$ cat src/rtl/pipe_ctrl_pkg.sv
// Shared definitions for the core pipeline control block.
// Holds the stall-vector codes, the controller FSM states and the load writeback select.
// Contains only constants and types; there is no logic, latency or backpressure here.
package pipe_ctrl_pkg;

  // Stall vectors are prefix-shaped: every stage upstream of the bubble holds as well.
  localparam logic [5:0] STALL_NONE = 6'b000000;
  localparam logic [5:0] STALL_ID   = 6'b000111;
  localparam logic [5:0] STALL_EX   = 6'b001111;
  localparam logic [5:0] STALL_MEM  = 6'b011111;

  // Writeback select value that marks a load (result comes from data memory).
  localparam logic [1:0] WB_MEM = 2'b00;

  typedef enum logic [1:0] {
    RUN      = 2'b00,
    EX_BUSY  = 2'b01,
    MEM_WAIT = 2'b10
  } ctrl_state_t;

endpackage

$ cat src/rtl/pipe_hazard_det.sv
// Load-use hazard detector: the ID instruction reads a register that a load in EX writes.
// Purely combinational, zero latency.
// Has no flow control; the caller masks the result while deeper stalls or flushes are active.
module pipe_hazard_det
  import pipe_ctrl_pkg::*;
(
  input  logic [4:0] id_rs1,
  input  logic [4:0] id_rs2,
  input  logic       id_use_rs1,
  input  logic       id_use_rs2,
  input  logic [4:0] ex_rd,
  input  logic       ex_RegWEn,
  input  logic [1:0] ex_WBSel,
  output logic       lu_hazard
);

  logic ex_is_load;
  logic rs1_hit;
  logic rs2_hit;

  // x0 is hard-wired zero, so a load targeting it never creates a dependency.
  assign ex_is_load = ex_RegWEn & (ex_WBSel == WB_MEM) & (ex_rd != 5'd0);
  assign rs1_hit    = id_use_rs1 & (id_rs1 == ex_rd);
  assign rs2_hit    = id_use_rs2 & (id_rs2 == ex_rd);
  assign lu_hazard  = ex_is_load & (rs1_hit | rs2_hit);

endmodule

$ cat src/rtl/pipe_stall_ctrl.sv
// Pipeline control: stall vector, flush strobes, EX multi-cycle and dmem wait sequencing.
// Outputs are combinational from registered state plus current inputs (same-cycle response).
// Deepest stall wins (MEM > EX > ID); a redirect is held pending until EX/MEM is free to move.
module pipe_stall_ctrl
  import pipe_ctrl_pkg::*;
#(
  parameter int EX_LAT      = 4,
  parameter int MEM_TIMEOUT = 64,
  parameter int CNT_W       = 16
) (
  input  logic             clk,
  input  logic             rst_n,
  input  logic [4:0]       id_rs1,
  input  logic [4:0]       id_rs2,
  input  logic             id_use_rs1,
  input  logic             id_use_rs2,
  input  logic [4:0]       ex_rd,
  input  logic             ex_RegWEn,
  input  logic [1:0]       ex_WBSel,
  input  logic             ex_PCSel,
  input  logic             ex_mc_start,
  input  logic             mem_req,
  input  logic             mem_ready,
  output logic [5:0]       stall,
  output logic             flush_if_id,
  output logic             flush_id_ex,
  output logic             ex_busy,
  output logic             mem_err,
  output logic [CNT_W-1:0] perf_stall_cnt
);

  // ex_cnt holds the number of EX stall cycles still owed after the current one.
  localparam int EXC_W   = (EX_LAT > 1) ? $clog2(EX_LAT + 1) : 1;
  localparam int EX_LOAD = (EX_LAT > 2) ? (EX_LAT - 2) : 0;
  localparam bit EX_EN   = (EX_LAT > 1);
  localparam int MC_W    = (MEM_TIMEOUT > 1) ? $clog2(MEM_TIMEOUT + 1) : 1;

  localparam logic [EXC_W-1:0] EX_LOAD_V = EXC_W'(EX_LOAD);
  localparam logic [MC_W-1:0]  TMO_LAST  = MC_W'(MEM_TIMEOUT - 1);

  ctrl_state_t       state;
  ctrl_state_t       state_nxt;
  logic [EXC_W-1:0]  ex_cnt;
  logic [EXC_W-1:0]  ex_cnt_nxt;
  logic [MC_W-1:0]   mem_cnt;
  logic [MC_W-1:0]   mem_cnt_nxt;
  logic              flush_pend;
  logic              mem_err_q;
  logic [CNT_W-1:0]  perf_q;

  logic              lu_hazard;
  logic              mem_wait;
  logic              mem_tmo;
  logic              mem_stall;
  logic              ex_seq;
  logic              ex_start;
  logic              ex_stall;
  logic              stall_ex_mem;
  logic              flush_req;
  logic              flush_now;
  logic              lu_stall;
  logic [5:0]        stall_code;

  pipe_hazard_det u_hazard (
    .id_rs1     (id_rs1),
    .id_rs2     (id_rs2),
    .id_use_rs1 (id_use_rs1),
    .id_use_rs2 (id_use_rs2),
    .ex_rd      (ex_rd),
    .ex_RegWEn  (ex_RegWEn),
    .ex_WBSel   (ex_WBSel),
    .lu_hazard  (lu_hazard)
  );

  // FSM state register; any reset abandons an in-flight EX or MEM sequence.
  always_ff @(posedge clk) begin
    if (!rst_n) begin
      state <= RUN;
    end else begin
      state <= state_nxt;
    end
  end

  // Stall arbitration, flush timing, counter next values and FSM next state.
  always_comb begin
    mem_wait     = mem_req & ~mem_ready;
    // The wait cycle that would be number MEM_TIMEOUT is released instead of stalled.
    mem_tmo      = mem_wait & (mem_cnt == TMO_LAST);
    mem_stall    = mem_wait & ~mem_tmo;

    // An EX sequence is live in EX_BUSY, or frozen underneath a MEM wait.
    ex_seq       = (state == EX_BUSY) | ((state == MEM_WAIT) & (ex_cnt != '0));
    ex_start     = EX_EN & ex_mc_start & ~ex_seq & ~mem_stall;
    ex_stall     = ~mem_stall & (ex_seq | ex_start);
    stall_ex_mem = mem_stall | ex_stall;

    // A redirect cannot kill IF/ID or ID/EX while those stages are frozen.
    flush_req    = ex_PCSel | flush_pend;
    flush_now    = flush_req & ~stall_ex_mem;
    // The ID instruction is discarded by a flush, so its hazard is moot.
    lu_stall     = lu_hazard & ~stall_ex_mem & ~flush_now;

    stall_code = STALL_NONE;
    if (mem_stall) begin
      stall_code = STALL_MEM;
    end else if (ex_stall) begin
      stall_code = STALL_EX;
    end else if (lu_stall) begin
      stall_code = STALL_ID;
    end

    // The EX countdown only advances when EX/MEM is allowed to move.
    ex_cnt_nxt = ex_cnt;
    if (!mem_stall) begin
      if (ex_start) begin
        ex_cnt_nxt = EX_LOAD_V;
      end else if (ex_cnt != '0) begin
        ex_cnt_nxt = ex_cnt - EXC_W'(1);
      end
    end

    mem_cnt_nxt = mem_stall ? (mem_cnt + MC_W'(1)) : '0;

    state_nxt = RUN;
    if (mem_stall) begin
      state_nxt = MEM_WAIT;
    end else if (ex_cnt_nxt != '0) begin
      state_nxt = EX_BUSY;
    end
  end

  // Counters, pending flush, sticky timeout flag and the stall performance counter.
  always_ff @(posedge clk) begin
    if (!rst_n) begin
      ex_cnt     <= '0;
      mem_cnt    <= '0;
      flush_pend <= 1'b0;
      mem_err_q  <= 1'b0;
      perf_q     <= '0;
    end else begin
      ex_cnt     <= ex_cnt_nxt;
      mem_cnt    <= mem_cnt_nxt;
      flush_pend <= flush_req & stall_ex_mem;
      if (mem_tmo) begin
        mem_err_q <= 1'b1;
      end
      if (stall_code[0]) begin
        perf_q <= perf_q + CNT_W'(1);
      end
    end
  end

  assign stall          = rst_n ? stall_code : STALL_NONE;
  assign flush_if_id    = rst_n & flush_now;
  assign flush_id_ex    = rst_n & flush_now;
  assign ex_busy        = rst_n & (stall_code == STALL_EX);
  assign mem_err        = rst_n & mem_err_q;
  assign perf_stall_cnt = rst_n ? perf_q : '0;

endmodule

$ cat config.mk
export PLATFORM = ihp-sg13g2
export DESIGN_NAME = pipe_stall_ctrl
export DESIGN_NICKNAME = d
export VERILOG_FILES = /design/src/rtl/pipe_ctrl_pkg.sv /design/src/rtl/pipe_hazard_det.sv /design/src/rtl/pipe_stall_ctrl.sv
export SDC_FILE = /design/constraint.sdc
export NUM_CORES = 1
export LEC_CHECK = 0
export ABC_CLOCK_PERIOD_IN_PS = 1400
export BUFFER_PORTS_ARGS = -buffer_cell sg13g2_buf_4
export CELL_PAD_IN_SITES_DETAIL_PLACEMENT = 1
export CELL_PAD_IN_SITES_GLOBAL_PLACEMENT = 2
export CORE_ASPECT_RATIO = 0.5
export CORE_UTILIZATION = 34
export CTS_CLUSTER_SIZE = 4
export DETAILED_ROUTE_END_ITERATION = 16
export GPL_ROUTABILITY_DRIVEN = 0
export MAX_ROUTING_LAYER = Metal4
export PLACE_DENSITY = 0.81
export SYNTH_ARGS = -nofsm -noshare
export SYNTH_HDL_FRONTEND = slang
export SYNTH_SLANG_ARGS = --single-unit
export TNS_END_PERCENT = 20
$ cat constraint.sdc
create_clock -name clk -period 1.4 [get_ports clk]
set_input_delay 0.21 -clock clk [delete_from_list [all_inputs] [get_ports clk]]
set_output_delay 0.21 -clock clk [all_outputs]
set_load 0.005 [all_outputs]
# --- Word level (Yosys, flattened, before mapping) ---
# Index checks and enable logic that the tools add are counted.
classes:
  n_reduce_logical: 6
  mux: 10
  bitwise: 31
  eq_ne: 6
  add_sub_neg: 3
op_table:
  columns: ["op", "count"]
  rows:
  - ["1-bit AND", 19]
  - ["16-bit by 1-bit adder with 16-bit output, second input constant", 1]
  - ["16-bit two-way mux", 1]
  - ["3-bit two-way mux", 4]
  - ["5-bit equality test", 2]
  - ["7-bit by 1-bit adder with 7-bit output, second input constant", 1]
  - ["7-bit by 6-bit equality test with 1-bit output, second input constant", 1]
  - ["1-bit NOT", 7]
  - ["6-bit by 4-bit equality test with 1-bit output, second input constant", 1]
  - ["6-bit two-way mux", 1]
  - ["3-bit nonzero test", 2]
  - ["5-bit two-way mux", 1]
  - ["1-bit bitwise OR", 5]
  - ["5-bit nonzero test", 1]
  - ["4-bit two-way mux", 1]
  - ["3-bit by 1-bit subtractor with 3-bit output, second input constant", 1]
  - ["2-bit by 1-bit equality test with 1-bit output, second input constant", 1]
  - ["2-bit equality test, second input constant", 1]
  - ["2-bit logical NOT", 1]
  - ["2-bit two-way mux", 1]
  - ["2-bit AND reduction", 1]
  - ["2-bit OR reduction", 1]
  - ["1-bit two-way mux", 1]
totals:
  elab_cells: 63
  input_bits: 26
  out_inout_bits: 26
  reg_bits: 30

# --- Depth between registers and ports, before layout ---
# Gate-level depths: netlist of run 1.
depth:
  depth_word: 19
  mapped_depth: 8
  ltp_nobuf: 6

# --- By module ---
# A second synthesis of run 1 with hierarchy kept.
unflattened:
  hier_cells: 207
  area_unflattened_um2: 3298.6
by_module_without_submodules:
  columns: ["mod", "seq_area_each_um2", "area_per_inst_um2", "cells_each", "n_inst"]
  rows:
  - ["pipe_stall_ctrl", 1469.7, 3046.4, 188, 1]
  - ["pipe_hazard_det", 0.0, 252.2, 19, 1]

# --- Worst setup path after synthesis of run 1 ---
# OpenSTA, ideal clock, no wires.
synth_path:
  path_type: "register to output"
  startpoint: "register mem_cnt[0]"
  endpoint: "output port stall[1]"
  t_required_ps: 1190
  slack_ps: 65
  path_buffers: 2
  stages_incl_launch_ff: 8
  arrival_time_ps: 1125
  cell_sequence: "dfrbpq_1 and4_1 nand3_1 o21ai_1 and2_2 buf_8 a21oi_1 buf_1"
synth_via:
  elab_chain_len: 17
  elab_cells_between_ends: 18
  classes_between: "eq/ne (1); mux (4); bitwise (13)"
synth_rtl:
  columns: ["item", "line", "rtl"]
  rows:
  - ["start, declared", "pipe_stall_ctrl.sv:45", "logic [MC_W-1:0] mem_cnt;"]
  - ["start signal, assigned", "pipe_stall_ctrl.sv:142", "mem_cnt <= mem_cnt_nxt;"]
  - ["7-bit by 6-bit equality test with 1-bit output *", "pipe_stall_ctrl.sv:88", "mem_tmo = mem_wait & (mem_cnt == TMO_LAST);"]
  - ["1-bit AND *", "pipe_stall_ctrl.sv:88", null]
  - ["1-bit NOT *", "pipe_stall_ctrl.sv:89", "mem_stall = mem_wait & ~mem_tmo;"]
  - ["1-bit AND *", "pipe_stall_ctrl.sv:89", null]
  - ["1-bit NOT", "pipe_stall_ctrl.sv:93, pipe_stall_ctrl.sv:94", null]
  - ["1-bit AND", "pipe_stall_ctrl.sv:93", "ex_start = EX_EN & ex_mc_start & ~ex_seq & ~mem_stall;"]
  - ["1-bit bitwise OR", "pipe_stall_ctrl.sv:94", "ex_stall = ~mem_stall & (ex_seq | ex_start);"]
  - ["1-bit AND", "pipe_stall_ctrl.sv:94", null]
  - ["1-bit bitwise OR", "pipe_stall_ctrl.sv:95", "stall_ex_mem = mem_stall | ex_stall;"]
  - ["1-bit NOT", "pipe_stall_ctrl.sv:99, pipe_stall_ctrl.sv:101", null]
  - ["1-bit AND", "pipe_stall_ctrl.sv:99", "flush_now = flush_req & ~stall_ex_mem;"]
  - ["1-bit NOT", "pipe_stall_ctrl.sv:101", "lu_stall = lu_hazard & ~stall_ex_mem & ~flush_now;"]
  - ["1-bit AND", "pipe_stall_ctrl.sv:101", null]
  - ["3-bit two-way mux", "pipe_stall_ctrl.sv:108", "end else if (lu_stall) begin"]
  - ["4-bit two-way mux", "pipe_stall_ctrl.sv:106", "end else if (ex_stall) begin"]
  - ["5-bit two-way mux *", "pipe_stall_ctrl.sv:104", "if (mem_stall) begin"]
  - ["6-bit two-way mux *", "pipe_stall_ctrl.sv:153", "assign stall = rst_n ? stall_code : STALL_NONE;"]
  - ["end, declared", "pipe_stall_ctrl.sv:24", "output logic [5:0] stall,"]
# Every way passes the cells marked *; elsewhere a longest branch is shown, timed or not.

# --- Worst setup path after layout of run 1 ---
layout_path:
  startpoint: "register mem_cnt[3]"
  endpoint: "output port flush_id_ex"
layout_via:
  elab_chain_len: 12
layout_rtl:
  columns: ["item", "line", "rtl"]
  rows:
  - ["7-bit by 6-bit equality test with 1-bit output *", "pipe_stall_ctrl.sv:88", null]
  - ["1-bit AND *", "pipe_stall_ctrl.sv:88", null]
  - ["1-bit NOT *", "pipe_stall_ctrl.sv:89", null]
  - ["1-bit AND *", "pipe_stall_ctrl.sv:89", null]
  - ["1-bit NOT", "pipe_stall_ctrl.sv:93, pipe_stall_ctrl.sv:94", null]
  - ["1-bit AND", "pipe_stall_ctrl.sv:93", null]
  - ["1-bit bitwise OR", "pipe_stall_ctrl.sv:94", null]
  - ["1-bit AND", "pipe_stall_ctrl.sv:94", null]
  - ["1-bit bitwise OR *", "pipe_stall_ctrl.sv:95", null]
  - ["1-bit NOT *", "pipe_stall_ctrl.sv:99", null]
  - ["1-bit AND *", "pipe_stall_ctrl.sv:99", null]
  - ["1-bit AND *", "pipe_stall_ctrl.sv:155", "assign flush_id_ex = rst_n & flush_now;"]
  - ["end, declared", "pipe_stall_ctrl.sv:26", "output logic flush_id_ex,"]
# Marked as above.

==> results of run 1 <==
[registers in the layout, summed over array words and instances, names as in the netlist]
name / flops
ex_cnt: 3
flush_pend: 1
mem_cnt: 7
mem_err_q: 1
perf_q: 16
state: 2
[area by class of cell]
class	instances	area, µm²
fill	653	4781
multi-input combinational	155	1698
sequential	30	1475
timing repair buffer	83	1029
tie	31	225.0
clock buffer	9	212.3
inverter	7	39.92
clock inverter	2	10.89
[layout by cell type, fill, tap and decap left out, types with 2 or more instances in the layout]
master,instances
nor2b_1,3
nand2_2,2
tiehi,30
nor2_2,2
nor2_1,29
and2_2,2
xor2_1,11
or2_1,2
and2_1,16
nand3_1,11
xnor2_1,4
buf_2,7
buf_8,13
buf_4,48
nor4_1,4
dfrbpq_1,27
mux2_1,15
dfrbpq_2,3
a21oi_1,5
buf_1,24
o21ai_1,4
nand2_1,14
and4_1,2
a21oi_2,16
inv_1,8
nor3_1,2
nand4_1,3
[worst min-delay path, cell delays in order]
cell and delay, ns:
buf_4 0.08, nand2_1 0.04, a21oi_1 0.03
[Yosys cell counts (all sizes together)]
| cell type | number |
|---|---|
| nor2 | 31 |
| dfrbpq | 30 |
| a21oi | 21 |
| and2 | 18 |
| nand2 | 16 |
| mux2 | 15 |
| buf | 13 |
| nand3 | 11 |
| xor2 | 11 |
| inv | 7 |
| nor2b | 4 |
| nor4 | 4 |
| o21ai | 4 |
| xnor2 | 4 |
| and4 | 3 |
| nand4 | 3 |
| nor3 | 3 |
| or2 | 2 |
| a21o | 1 |
| a22oi | 1 |
| and3 | 1 |
| nand2b | 1 |
| or3 | 1 |
| tiehi | 1 |
| tielo | 1 |
[what timing repair did]
| item | CTS | global route |
|---|---|---|
| pin swaps | 5 | 7 |
| setup buffers | 4 | 4 |
| endpoints found under the setup margin | 13 | 23 |
| resized for setup | 13 | 10 |
[power by group through the flow]
stage | clock network (mW) | logic (mW) | registers, mW
floorplan | 0 | 0.0927 | 1.20
global placement | 0 | 0.175 | 1.20
detailed placement | 0 | 0.180 | 1.20
CTS | 0.750 | 0.194 | 1.19
global route | 0.788 | 0.221 | 1.19
finish | 0.729 | 0.200 | 1.19
[metrics by stage]
stage / instances / worst slack, ns / hold WS, ns / utilization [%] / total power [mW]
floorplan: 236 / 0.06480 / 0.2671 / - / 1.291
global placement: 298 / -0.01764 / 0.2907 / 45.46 / 1.373
detailed placement: 298 / -0.03869 / 0.3024 / 45.46 / 1.379
CTS: 313 / -0.03492 / 0.2232 / 48.79 / 2.134
global route: 317 / -0.06999 / 0.2361 / 49.52 / 2.200
finish: 317 / 0.01480 / 0.2315 / 49.52 / 2.120
[logic make-up (layout without fill, tap and decap cells)]
group                  count (synthesis)  after routing  synth area share, %
AO/OA/AOI/OAI                         27             27                9.528
XOR/XNOR                              15             15                6.572
buffers and inverters                 20            101                5.257
flip-flops                            30             30                44.36
multiplexers                          15             15                8.215
other                                  2             31               0.4381
AND/OR/NAND/NOR                       98             98                25.63
[metal layers]
layer | GRT usage, % | wire length (µm) | vias up
Metal2 | 14.80 | 4313 | 697
Metal5 | - | 0 | -
Metal3 | 8.561 | 2944 | 2
Metal1 | - | - | 907
Metal4 | 0 | 22 | 0
[final timing paths]
| kind | to | cells past startpoint |
|---|---|---|
| setup / recovery | flush_id_ex | 6 |
| hold / removal | ex_cnt[2] | 3 |
| setup reg to reg | perf_q[13] | 8 |
| hold reg to reg | ex_cnt[2] | 2 |
==> flow_summary.yaml, run 1 <==
routing:
  ant_nets: 0
  firstDrtPassIters: 4
  wl_um: 7280
  drt_iter0_markers: 54
  vias: 1606
  vias_per_cell: 5.066
  wl_per_cell_um: 22.97
  drcViolationCount: 0
timing:
  rsz0062_at_grt: "true"
  fin_crit_ns: 1.385
  setup_tns_ns: 0
  skew_ns: 0.003019
  setup_violations: 0
  hold_viol: 0
  slew_headroom_pct: 92.73
  tightestPinTransition_ns: 0.1822
  fmax_ghz: 0.7219
  slew_viol_final: 0
  drv_fanout: 0
  period_share_pct: 98.94
logic_synthesis:
  ys_ff_latch: 30
  yosys-top-cells-area: "dfrbpq_1 44%, mux2_1 8.2%, nor2_1 6.8%, a21oi_2 5.3%, xor2_1 4.8%"
  ys_seq_area_share_pct: 44.36
  yosys_warnings: 1
  yosysUniqueCellTypes: 31
  netlist_area_mm2: 0.003313
  synth.top_cell.area_share_pct: 44.36
  synthCells: 207
  avgSynthCellArea_um2: 16.01
  yosysTopAreaCell: "dfrbpq_1"
critical_path:
  cp_cell_sequence: "and4_1 > nand3_1 > o21ai_1 > and2_2 > and2_2 > buf_8"
  cp.required_ns: 1.19
  crit_type: "flip-flop to output port"
  worstSetupEndpointType: "output port"
  cpMostUsedCell: "and2_2"
  cpMaxStageDelayCell: "and2_2"
  crit_buf_inv: 1
  arrival_ns: 1.18
  crit_family: "simple AND/OR/NAND/NOR gates"
  r2r_slack_ns: 0.02
  crit_start: "mem_cnt[3]"
  max_stage_delay_ns: 0.19
  start_kind: "flip-flop"
  regToRegStartpoint: "mem_cnt[3]"
  crit_fanout: 6
global_routing:
  grt_pass1_wl_um: 11710
  antenna_found_initial: 0
  grt_max_degree: 9
  grt_pass1_vias: 1797
  grt-ovfl-total: 0
  grt_util_all_layers_pct: 7.873
pwr:
  pwr-share-comb_pct: 9.4
  clkPwrFrac_pct: 34.4
  internal_power_mw: 1.764
  power_frac_seq_pct: 56.2
  switching_share_pct: 16.77
  p_leak_nw: 302.1
  power_density_mw_per_mm2: 451.9
  power_switching_uw: 355.4
  vdd_ir_drop_max_mv: 7.409
floorplanning:
  tap_cells: 0
  die_area_mm2: 0.01830
  rows: 18
  die_h_um: 104.8
  die_w_um: 174.6
  start_util_pct: 34.98
  io_pins: 52
  fp.coreArea_mm2: 0.009471
finish:
  antenna_cells: 0
  fin_nets: 343
  final_cell_area_mm2: 0.004690
  synthToLayoutAreaGrowth_pct: 41.57
  drive_gt1_share_pct: 30.60
placement:
  io_buffers: 50
  dp_hpwl_um: 5906
  placed_cell_area_mm2: 0.004306
clock_network:
  cts_made_buffers: 9
  tritoncts: "done"
  clkLatencyLatePin_ns: 0.17
  clockRootBuffer: "buf_8"
  holdBufCountCts: 0
  cts.sink_count: 30
  cts.reportedPaths.clkPinSlew_ns: 0.02
  ctsHtreeMaxLevel: 3
  cts.path.max_buffers: 2
worst_hold_path:
  holdCritPathClass: "primary input to flip-flop"
  min_from: "rst_n"
status:
  outcome: "complete, no violations"
job:
  cap_violations: 0
No activity file was read; power rests on OpenSTA's default activity.
==> run 2, diff against run 1 <==
--- a/config.mk
+++ b/config.mk
@@ -10,6 +10,7 @@
 export CELL_PAD_IN_SITES_DETAIL_PLACEMENT = 1
 export CELL_PAD_IN_SITES_GLOBAL_PLACEMENT = 2
 export CORE_ASPECT_RATIO = 0.5
+export CORE_MARGIN = 22
 export CORE_UTILIZATION = 34
 export CTS_CLUSTER_SIZE = 4
 export DETAILED_ROUTE_END_ITERATION = 16
==> flow_summary.yaml, run 2 (synthesis gave the netlist of run 1 again) <==
status:
  outcome: "complete, no violations"
finish:
  drive_gt1_share_pct: 26.96
  fin_util_pct: 49.18
  largest_reg_flops: 16
  final_common_cell: "buf_4"
  layout_common_cells: "51 x buf_4, 30 x nor2_1, 30 x tiehi, 30 x buf_1, 28 x dfrbpq_1"
  max_flop_register: "perf_q"
  synthToLayoutAreaGrowth_pct: 40.58
  fin_nets: 345
  largestRegisters: "perf_q: 16 flops, mem_cnt: 7 flops, ex_cnt: 3 flops"
  antenna_cells: 0
routing:
  wl_per_cell_um: 22.98
  drt_iter0_markers: 49
  vias: 1590
  wl_um: 7332
  drcViolationCount: 0
  firstDrtPassIters: 4
  vias_per_cell: 4.984
  ant_nets: 0
timing:
  setup_violations: 0
  skew_ns: 0.003772
  tightestPinTransition_ns: 0.1685
  fmax_ghz: 0.7247
  holdWs_ns: 0.2699
  drv_fanout: 0
  setup_ws_ns: 0.02018
  hold_viol: 0
  period_share_pct: 98.56
  fin_crit_ns: 1.380
  rsz0062_at_grt: "true"
  slew_headroom_pct: 93.28
  slew_viol_final: 0
critical_path:
  r2r_slack_ns: 0.07
  crit_start: "mem_cnt[2]"
  crit_fanout: 6
  cp.required_ns: 1.19
  regToRegStartpoint: "mem_cnt[2]"
  cp_num_cells: 6
  rr_worst_depth: 8
  cpMaxStageDelayCell: "dfrbpq_2"
  max_stage_delay_ns: 0.19
  cp_cell_sequence: "and4_1 > nand3_1 > o21ai_1 > and2_2 > and2_1 > buf_4"
  start_kind: "flip-flop"
  worstSetupEndpointType: "output port"
  crit_type: "flip-flop to output port"
  arrival_ns: 1.17
  crit_family: "simple AND/OR/NAND/NOR gates"
  rr_endpoint: "perf_q[13]"
  crit_buf_inv: 1
  worstSetupEndpoint: "flush_id_ex"
placement:
  pre_cts_slack_ns: -0.1039
  dp_hpwl_um: 6015
  io_buffers: 50
global_routing:
  antenna_found_initial: 0
  grt_util_all_layers_pct: 7.050
  grt_max_degree: 9
  grt-ovfl-total: 0
  grt_pass1_vias: 1798
  grt_pass1_wl_um: 11640
floorplanning:
  io_pins: 52
  rows: 18
  start_util_pct: 34.98
  fp.coreArea_mm2: 0.009471
  die_h_um: 113.8
  die_area_mm2: 0.02089
  die_w_um: 183.6
  tap_cells: 0
worst_hold_path:
  holdCritPathClass: "primary input to flip-flop"
pwr:
  finalPower_mw: 2.116
  power_density_mw_per_mm2: 454.3
  p_leak_nw: 297.5
  vdd_ir_drop_max_mv: 2.991
clock_network:
  ctsHtreeMaxLevel: 3
  clkLatencyLatePin_ns: 0.17
  cts.reportedPaths.clkPinSlew_ns: 0.02
  cts_made_buffers: 9
  clockRootBuffer: "buf_8"
  holdBufCountCts: 0
  cts.path.max_buffers: 2
  cts.sink_count: 30
  tritoncts: "done"
job:
  cap_violations: 0
==> run 2: cell types whose count changed in the layout (fill, tap and decap cells not counted), moves of 2 or more <==
cell | previous run | this run
buf_1 | 24 | 30
a21oi_1 | 5 | 8
buf_4 | 48 | 51
a21oi_2 | 16 | 13
buf_8 | 13 | 11
buf_2 | 7 | 2
==> run 2: worst reg2reg max path, delay by kind of cell (launching register included) <==
family	cells	stage delay (ns)
muxes	1	0.15
and+or+nand+nor	3	0.46
DFF	1	0.19
AOI/OAI and AO/OA	2	0.23
buffers and inverters	2	0.19
==> run 2: worst min path at each step <==
stage                           from          to  cells after the start
after detailed placement  mem_cnt[6]  mem_cnt[6]                      1
after CTS                  mem_ready  mem_cnt[6]                      3
after global placement    mem_cnt[6]  mem_cnt[6]                      1
after global routing       mem_ready  mem_cnt[6]                      3
after floorplan            ex_cnt[2]   ex_cnt[2]                      2
final                      mem_ready  mem_cnt[6]                      3
==> run 2: cell type report <==
type / count / area, µm²
tie cells: 31 / 225.0
repair buffers: 85 / 1023
flip-flops and latches: 30 / 1473
clock buffers: 9 / 212.3
inverters: 7 / 39.92
clock inverters: 2 / 10.89
fillers: 683 / 4814
multi-input cells: 155 / 1673
==> run 2: what timing repair did <==
| item | CTS | global route |
|---|---|---|
| setup buffers | 4 | 3 |
| resized for setup | 6 | 7 |
| setup endpoints to repair | 7 | 22 |
| pin swaps | 5 | 4 |
==> run 2: metal layers <==
layer | track usage (%) | routed length, µm
Metal5 | - | 0
Metal4 | 0 | 24
Metal3 | 7.414 | 2977
Metal2 | 13.61 | 4329
==> run 2: where the power goes <==
group | switching [mW] | internal (mW)
Sequential | 0.00675 | 1.18
Combinational | 0.0888 | 0.104
Clock | 0.260 | 0.474
Total | 0.355 | 1.76
==> run 2: metrics by stage <==
stage,instance area [µm²],setup TNS [ns],instances
final,4658,0,319
after global routing,4658,-0.5563,319
after CTS,4612,-0.08991,316
after detailed placement,4327,-0.8145,301
after global placement,4327,-0.05709,301
after floorplan,3524,0,236
